$ cat src/rtl/mul_div_unit.sv
// Iterative 32x32 multiply / divide unit with HI/LO result registers, 32-cycle fixed latency.
// Define MUL_DIV_UNIT_SIGNED_EN to enable signed MULT/DIV (op[1]=1); otherwise op[1] is ignored.
module mul_div_unit (
    input  logic        clk,
    input  logic        reset,
    input  logic        start,
    input  logic [1:0]  op,
    input  logic [31:0] a,
    input  logic [31:0] b,
    output logic        busy,
    output logic        done,
    output logic [31:0] hi,
    output logic [31:0] lo,
    output logic        divzero
);

    typedef enum logic [1:0] {StIdle, StRun, StDone} state_e;

    state_e      state_q, state_d;
    logic [4:0]  cnt_q, cnt_d;
    logic [63:0] work_q, work_d;
    logic [31:0] opnd_q, opnd_d;
    logic        is_div_q, is_div_d;
    logic        dz_q, dz_d;
    logic [31:0] hi_q, hi_d;
    logic [31:0] lo_q, lo_d;
    logic        divzero_q, divzero_d;

    logic        is_div_in;
    logic [31:0] a_mag, b_mag;

    assign is_div_in = op[0];

`ifdef MUL_DIV_UNIT_SIGNED_EN
    logic neg_res_q, neg_res_d;
    logic neg_rem_q, neg_rem_d;
    logic a_neg, b_neg;

    assign a_neg = op[1] & a[31];
    assign b_neg = op[1] & b[31];
    assign a_mag = a_neg ? (~a + 32'd1) : a;
    assign b_mag = b_neg ? (~b + 32'd1) : b;
`else
    logic unused_op1;

    assign unused_op1 = op[1];
    assign a_mag      = a;
    assign b_mag      = b;
`endif

    // One iteration step. Multiply keeps {partial product, multiplier}; divide keeps
    // {partial remainder, dividend/quotient}; opnd_q holds multiplicand or divisor.
    logic [32:0] mul_sum;
    logic [63:0] mul_next;
    logic [32:0] div_shift;
    logic        div_ge;
    logic [31:0] div_sub;
    logic [63:0] div_next;
    logic [63:0] step;

    always_comb begin
        mul_sum   = {1'b0, work_q[63:32]} + (work_q[0] ? {1'b0, opnd_q} : 33'd0);
        mul_next  = {mul_sum, work_q[31:1]};
        div_shift = {work_q[63:32], work_q[31]};
        div_ge    = div_shift >= {1'b0, opnd_q};
        div_sub   = div_shift[31:0] - opnd_q;
        div_next  = {(div_ge ? div_sub : div_shift[31:0]), work_q[30:0], div_ge};
        step      = is_div_q ? div_next : mul_next;
    end

    // Final result from the last step; sign correction only in the signed build.
    logic [31:0] res_hi, res_lo;

    always_comb begin
        res_hi = step[63:32];
        res_lo = step[31:0];
`ifdef MUL_DIV_UNIT_SIGNED_EN
        if (is_div_q) begin
            if (neg_res_q) res_lo = ~step[31:0] + 32'd1;
            if (neg_rem_q) res_hi = ~step[63:32] + 32'd1;
        end else if (neg_res_q) begin
            {res_hi, res_lo} = ~step + 64'd1;
        end
`endif
        // Divide by zero: remainder already equals the dividend, quotient is forced.
        if (dz_q) res_lo = 32'hFFFF_FFFF;
    end

    always_comb begin
        state_d   = state_q;
        cnt_d     = cnt_q;
        work_d    = work_q;
        opnd_d    = opnd_q;
        is_div_d  = is_div_q;
        dz_d      = dz_q;
        hi_d      = hi_q;
        lo_d      = lo_q;
        divzero_d = divzero_q;
`ifdef MUL_DIV_UNIT_SIGNED_EN
        neg_res_d = neg_res_q;
        neg_rem_d = neg_rem_q;
`endif
        unique case (state_q)
            StIdle: begin
                if (start) begin
                    state_d  = StRun;
                    cnt_d    = 5'd0;
                    is_div_d = is_div_in;
                    dz_d     = is_div_in & (b == 32'd0);
                    opnd_d   = is_div_in ? b_mag : a_mag;
                    work_d   = {32'd0, (is_div_in ? a_mag : b_mag)};
`ifdef MUL_DIV_UNIT_SIGNED_EN
                    neg_res_d = a_neg ^ b_neg;
                    neg_rem_d = a_neg;
`endif
                end
            end
            StRun: begin
                work_d = step;
                cnt_d  = cnt_q + 5'd1;
                if (cnt_q == 5'd31) begin
                    state_d   = StDone;
                    hi_d      = res_hi;
                    lo_d      = res_lo;
                    divzero_d = dz_q;
                end
            end
            StDone: state_d = StIdle;
            default: state_d = StIdle;
        endcase
    end

    always_ff @(posedge clk or negedge reset) begin
        if (!reset) begin
            state_q   <= StIdle;
            cnt_q     <= 5'd0;
            work_q    <= 64'd0;
            opnd_q    <= 32'd0;
            is_div_q  <= 1'b0;
            dz_q      <= 1'b0;
            hi_q      <= 32'd0;
            lo_q      <= 32'd0;
            divzero_q <= 1'b0;
`ifdef MUL_DIV_UNIT_SIGNED_EN
            neg_res_q <= 1'b0;
            neg_rem_q <= 1'b0;
`endif
        end else begin
            state_q   <= state_d;
            cnt_q     <= cnt_d;
            work_q    <= work_d;
            opnd_q    <= opnd_d;
            is_div_q  <= is_div_d;
            dz_q      <= dz_d;
            hi_q      <= hi_d;
            lo_q      <= lo_d;
            divzero_q <= divzero_d;
`ifdef MUL_DIV_UNIT_SIGNED_EN
            neg_res_q <= neg_res_d;
            neg_rem_q <= neg_rem_d;
`endif
        end
    end

    assign busy    = (state_q != StIdle);
    assign done    = (state_q == StDone);
    assign hi      = hi_q;
    assign lo      = lo_q;
    assign divzero = divzero_q;

endmodule

$ cat config.mk
export PLATFORM = asap7
export DESIGN_NAME = mul_div_unit
export DESIGN_NICKNAME = d
export VERILOG_FILES = /design/src/rtl/mul_div_unit.sv
export SDC_FILE = /design/constraint.sdc
export NUM_CORES = 1
export LEC_CHECK = 0
export ABC_AREA = 1
export BUFFER_PORTS_ARGS = -buffer_cell BUFx2_ASAP7_75t_R
export CORE_ASPECT_RATIO = 0.5
export CORE_MARGIN = 1
export CORE_UTILIZATION = 50
export CORNER = BC
export CTS_BUF_LIST = BUFx8_ASAP7_75t_R
export CTS_CLUSTER_SIZE = 12
export DETAILED_ROUTE_END_ITERATION = 8
export PLACE_DENSITY = 0.7
export SYNTH_ARGS = -nofsm -noshare
export SYNTH_HDL_FRONTEND = slang
export SYNTH_SLANG_ARGS = --single-unit
$ cat constraint.sdc
# times in ps, capacitances in fF
create_clock -name clk -period 335 [get_ports clk]
set_clock_uncertainty 5 [all_clocks]
set_input_delay 67 -clock clk [delete_from_list [all_inputs] [get_ports clk]]
set_output_delay 67 -clock clk [all_outputs]
set_load 5 [all_outputs]
=== Word-level counts from Yosys, hierarchy flattened ===
Cells that the tools add are included.

* Bitwise logic cells: 1
* Div/mod/pow operators: 0
* Add/sub/neg operators: 3
* Shift-type cells: 0
* Reduce and logical (&&, ||, !) cells: 8
* $lt $le $gt $ge: 1
* Eq/ne operators: 5
* Muxes and demuxes: 13
* $mul: 0

{| class="wikitable"
|+ Operators by type and width
! operator !! number
|-
| two-way mux 32 bit || 5
|-
| two-way mux 64 bit || 2
|-
| one-hot mux 64 bit (2 select lines) || 1
|-
| adder 32 x 32 -> 33 bit || 1
|-
| greater-or-equal comparator 33 x 32 -> 1 bit || 1
|-
| zero test 32 bit || 1
|-
| subtractor 32 bit || 1
|-
| one-hot mux 5 bit (2 select lines) || 1
|-
| AND reduction 2 bit || 4
|-
| adder 5 x 1 -> 5 bit, second input constant || 1
|-
| equality test 5 bit, second input constant || 1
|-
| two-way mux 5 bit || 1
|-
| two-way mux 2 bit || 2
|-
| != test 2 bit, second input constant || 2
|-
| one-hot mux 2 bit (2 select lines) || 1
|-
| nonzero test 2 bit || 2
|-
| equality test 2 x 1 -> 1 bit, second input constant || 1
|-
| equality test 2 bit, second input constant || 1
|-
| zero test 2 bit || 1
|-
| AND 1 bit || 1
|}

* Memories: 0
* Bits in registers: 170
* Latch bits: 0
* Logic and storage cells: 40
* ROM bits: 0
* Output and inout port bits: 67
* Memory bits (writable): 0
* Bits of input ports: 69

=== Depth between registers and ports, before layout ===
Gate-level depths: netlist (run 1).

* Depth in word-level cells: 4
* Depth in mapped cells: 16

=== Worst setup path before layout (run 1) ===
Ideal clock, no wire load.

* Path kind: register -> register
* From: register work_q[0]
* To: register work_q[47]
* Stages on the path, launching flop included: 14
* Arrival time: 275.9 ps
* Data required time: 314.6 ps
* Clock period less this slack: 296.3 ps
* Setup time: 15.4 ps
* Setup slack: 38.7 ps
* Path through: DFFASRHQNx1 > BUFx6f > NOR2x1 > NAND2x2 > FAx1 > AOI211x1 > NOR2x1 > NAND3x1 > AOI21x1 > NOR2x1 > AND2x2 > NOR2x1 > AOI21x1 > OAI21x1

* Cells in the longest elaborated chain, start to end: 4

{| class="wikitable"
|+ RTL lines
! element !! line !! source
|-
| start: declaration || 21 || <nowiki>logic [63:0] work_q, work_d;</nowiki>
|-
| start signal: assignment || 151 || <nowiki>work_q <= work_d;</nowiki>
|-
| two-way mux 32 bit || 62 || <nowiki>mul_sum = {1'b0, work_q[63:32]} + (work_q[0] ? {1'b0, opnd_q} : 33'd0);</nowiki>
|-
| adder 32 x 32 -> 33 bit || 62 ||
|-
| two-way mux 64 bit || 68 || <nowiki>step = is_div_q ? div_next : mul_next;</nowiki>
|-
| one-hot mux 64 bit (2 select lines) || 103 || <nowiki>unique case (state_q)</nowiki>
|}

Every way passes these cells.
A chain may end at the register's enable or synchronous reset.

=== Final worst setup path (run 1) ===
* From: register work_q[0]
* To: register work_q[63]

The elaborated chain is that of the path after synthesis.

==> reports/results.ini, run 1 <==
[run_status]
status = finished clean

[timing]
setup_slack_ps = 14.45
hold_viol_final = 0
relSlewSlack_pct = 40.54
tightest_slew_ps = 190.3
fmax_ghz = 3.120
drv_slew = 0
grt_setup_unrepaired = no
min_period_over_period_pct = 95.69
setup_viol = 0
fin_crit_ps = 320.5
tns_ps = 0

[yosys]
ys_types = 44
async_flop_share_pct = 100.0
synth_seq_cells = 170
synth_warnings = 1
syn_avg_cell_area_um2 = 0.1206
syn_area_um2 = 243.1
yosysSeqAreaShare_pct = 26.51
synth_flop_cell = DFFASRHQNx1
syn-instance-count = 2016

[layout]
drive_gt1_share_pct = 24.53
layout_commonest_cell = INVx1
fin_area_um2 = 267.0
num_antenna_cells = 0
fin_nets = 2378
nFillCells = 2733
area_delta_synth_final_pct = 9.799
final_cell_mix = INVx1 (310), NAND2x1 (259), NOR2x1 (219)

[worst_setup_path]
worstPathArrival_ps = 359
crit_fanout = 16
rrSetupSlack_ps = 14
worst-r2r-cell-count = 15
cp_data_required_time_ps = 374
crit_end = work_q[63]
cp-startpoint = work_q[0]
r2r_start = work_q[0]
start_kind = flip-flop
critPathKind = flip-flop to flip-flop
r2r-end = work_q[63]
end_kind = flip-flop

[cts]
cts_hold_buf = 0
clkLatencyLatePin_ps = 53
cts_buffers = 17
cts_resized = 0
post-cts-setup-buffers = 0
clockRootBuffer = BUFx8
clk_path_buf_depth = 2
clkSinkCount = 170
htree_num_levels = 4
cts_tree = built
path_clk_slew_ps = 17

[floorplan]
rows = 57
dieArea_um2 = 583.8
start_util_pct = 50.70
die_h_um = 17.59
ios = 136
core_area_um2 = 479.5
die_width_um = 33.19

[route]
ant_nets = 0
route.detailed.drc = 0
drt-pass1-iter-count = 4
drt-initial-drc-count = 320
vias_per_cell = 7.538
route.m3.wl_um = 2719
wl_m2_um = 2431
wl_m4_um = 719
num_vias = 18570
drt_wl_total_um = 6005
post_drt_wl_per_cell_um = 2.438

[global_routing]
grt_pass1_vias = 16320
grt_max_degree = 84
grt_pass1_wl_um = 8955
track_usage_pct = 12.37
grt_overflow = 0

[place]
placed_cell_area_um2 = 261.2
dpl.hpwl_um = 4845
port-buffer-count = 134
finalWeightedCongestion = 0.6303
place_ws_ps = 28.03

[hold_path]
hold_path.class = input pin to asynchronous set/reset pin

[run]
cap_violations = 0

-- layer usage --
metal	up-vias	part of all wire (%)	global-route usage, %
M1	6863	-	-
M2	10320	40	32.30
M3	1231	45	23.21
M4	146	12	2.948
M5	2	2.2	2.076
M6	0	0	0
M7	-	0	0
-- stage by stage --
step / hold WS (ps) / utilization, % / cells
after floorplan: 30.88 / - / 2185
after global placement: 32.15 / 54.47 / 2431
after detailed placement: 32.51 / 54.47 / 2431
after CTS: 16.77 / 55.67 / 2463
after global routing: 13.70 / 55.67 / 2463
final: 14.99 / 55.67 / 2463
-- worst min-delay path by stage --
stage / start / to / slack, ps / cells after the start
2_1_floorplan: dz_q / dz_q / 31 / 1
3_3_place_gp: dz_q / dz_q / 32 / 1
3_5_place_dp: dz_q / dz_q / 33 / 1
4_1_cts: reset / work_q[21] / 17 / 1
5_1_grt: reset / work_q[21] / 14 / 1
6_report: reset / work_q[21] / 15 / 1
-- logic make-up (layout without fill, tap and decap cells) --
group / after synthesis / after routing / synth area share [%]
AND/OR/NAND/NOR: 665 / 665 / 25.96
AO/OA/AOI/OAI: 638 / 638 / 29.65
buffers and inverters: 425 / 560 / 10.09
flip-flops: 170 / 170 / 26.51
XOR/XNOR: 114 / 114 / 7.556
adder cells (fa/ha/maj): 3 / 3 / 0.2219
other: 1 / 170 / 0.01799
-- registers in the layout, indices dropped and copies added (netlist names) --
signal / cells
lo: 32
work_q: 64
opnd_q: 32
cnt_q: 5
divzero: 1
is_div_q: 1
hi: 32
dz_q: 1
state_q: 2
-- Yosys cell counts (27+ instances only) --
cell type,n,area [um^2]
XOR2x2,75,12.03
XNOR2x2,33,5.293
NOR2x2,29,4.228
INVx1,310,13.56
DFFASRHQNx1,170,64.44
NOR2x1,219,19.16
AOI22x1,50,7.290
AOI21x1,195,22.74
NAND2x2,29,4.228
OAI21x1,163,19.01
AO21x1,135,11.81
OA211x2,33,3.849
NAND2x1,259,22.66
AND2x2,83,7.261
BUFx2,60,4.374
OA21x2,27,2.756
-- layout make-up --
cell class,count,area (um^2),share of cell area (%)
Tap cell,143,4.170,1.562
Sequential cell,170,64.44,24.14
Tie cell,170,7.436,2.785
Clock inverter,15,2.770,1.038
Timing Repair Buffer,202,16.49,6.177
Multi-Input combinational cell,1420,154.1,57.74
Inverter,326,14.54,5.445
Clock buffer,17,2.974,1.114
-- critical path, stage by stage, from the launching register on --
cell and delay [ps]:
DFFASRHQNx1 44, BUFx6f 19, BUFx6f 18, NOR2x1 18
XOR2x2 27, INVx1 13, NOR2x1 21, NAND2x2 20
OR2x2 22, NOR2x1 9, NAND2x1 15, INVx2 9
OAI21x1 13, AOI21x1 12, AOI21x1 20, OAI21x1 9
Power of run 1 is not shown: default switching activity piles up to over one toggle a cycle in this logic, so the estimate is an artifact.
==> run 2, diff against run 1 <==
- PLACE_DENSITY: 0.7 -> not set
- PLACE_DENSITY_LB_ADDON: not set -> 0.25
==> reports/results.ini, run 2 (same netlist as run 1, synthesis figures left out) <==
[worst_setup_path]
r2r-end = hi[29]
crit_fanout = 11
worst-r2r-cell-count = 15
max_stage_delay_ps = 44
path_cells = BUFx6f -> BUFx4f -> NOR2x1 -> XOR2x2 -> NAND2x1 -> INVx1 -> NAND2x1 -> INVx1 -> NAND2x1 -> AOI21x1 -> AOI21x1 -> OAI21x1 -> NOR2x2 -> OAI21x1 -> NAND2x1
rrSetupSlack_ps = 9
cp_data_required_time_ps = 368
r2r_start = work_q[0]
worst_path_most_repeated_cell = NAND2x1
critPathKind = flip-flop to flip-flop
end_kind = flip-flop
worstPathArrival_ps = 359
start_kind = flip-flop
slowest_stage = DFFASRHQNx1

[cts]
cts_tree = built
cts_resized = 0
clockRootBuffer = BUFx8
clk_path_buf_depth = 2
path_clk_slew_ps = 19
post-cts-setup-buffers = 0
clkSinkCount = 170
cts_buffers = 17
cts_hold_buf = 0
clkLatencyLatePin_ps = 57
htree_num_levels = 4

[layout]
layout_commonest_cell = INVx1
drive_gt1_share_pct = 24.63
largest-register = work_q
final_util_pct = 55.98
fin_area_um2 = 268.4
seqCellArea_um2 = 64.44
multi_input_area_um2 = 154.1
num_antenna_cells = 0
fin_nets = 2380
nFillCells = 2663
final_cell_mix = INVx1 (309), NAND2x1 (259), NOR2x1 (219)
area_delta_synth_final_pct = 10.40
largest_reg_flops = 64

[run_status]
status = finished, violations left
violations = max-slew violations

[route]
num_vias = 18450
post_drt_wl_per_cell_um = 2.415
drt-pass1-iter-count = 4
route.detailed.drc = 0
wl_m2_um = 2392
ant_nets = 0
drt-initial-drc-count = 409
vias_per_cell = 7.485
drt_wl_total_um = 5952
route.m3.wl_um = 2692
wl_m4_um = 727

[floorplan]
core_area_um2 = 479.5
die_width_um = 33.19
ios = 136
rows = 57
die_h_um = 17.59
start_util_pct = 50.70
dieArea_um2 = 583.8

[global_routing]
grt_pass1_wl_um = 8933
track_usage_pct = 12.30
grt_overflow = 0
grt_max_degree = 84
grt_pass1_vias = 16080

[place]
place_ws_ps = 18.34
port-buffer-count = 134
finalWeightedCongestion = 0.6313
placed_cell_area_um2 = 261.5
dpl.hpwl_um = 4815

[timing]
relSlewSlack_pct = -10.81
tns_ps = 0
tightest_slew_ps = 354.6
hold_viol_final = 0
drv_slew = 22
min_period_over_period_pct = 97.18
fmax_ghz = 3.072
setup_slack_ps = 9.434
grt_setup_unrepaired = no
setup_viol = 0
fin_crit_ps = 325.6

[run]
cap_violations = 0

[hold_path]
hold_path.class = input pin to asynchronous set/reset pin

## run 2: critical path, delay by kind of cell, from the launching register on
kind	cells	cell delay (ps)
compound gates	4	58
xor+xnor	1	28
buf+inv	4	74
flops	1	44
simple gates	6	86
## run 2: routing by layer
| metal | share of wire (%) | track usage, % | up-vias |
|---|---|---|---|
| M1 | - | - | 6868 |
| M2 | 40 | 31.96 | 10250 |
| M3 | 45 | 22.87 | 1185 |
| M4 | 12 | 3.365 | 145 |
| M5 | 2.3 | 2.069 | 2 |
| M6 | 0.050 | 0 | 0 |
| M7 | 0 | 0 | - |
## run 2: how the worst max path moves through the flow
stage	start	to	slack [ps]
after floorplan	work_q[0]	work_q[47]	39
after global placement	work_q[0]	hi[27]	20
after detailed placement	work_q[0]	hi[27]	18
after CTS	work_q[0]	hi[27]	15
after global routing	work_q[0]	hi[29]	2
final	work_q[0]	hi[29]	9
## run 2: metrics by stage
stage,hold slack (ps),cells
after global routing,15.17,2465
after detailed placement,32.22,2433
after global placement,31.87,2433
after floorplan,30.88,2185
after CTS,12.90,2465
final,14.14,2465
## run 2: layout make-up
class / count / share of cell area (%)
multi-input cells: 1420 / 57.42
flip-flops and latches: 170 / 24.01
repair buffers: 204 / 6.263
inverters: 326 / 5.415
tie cells: 170 / 2.770
well taps: 143 / 1.553
clock inverters: 14 / 1.396
clock buffers: 18 / 1.173
Power of run 2 is left out for the same reason.
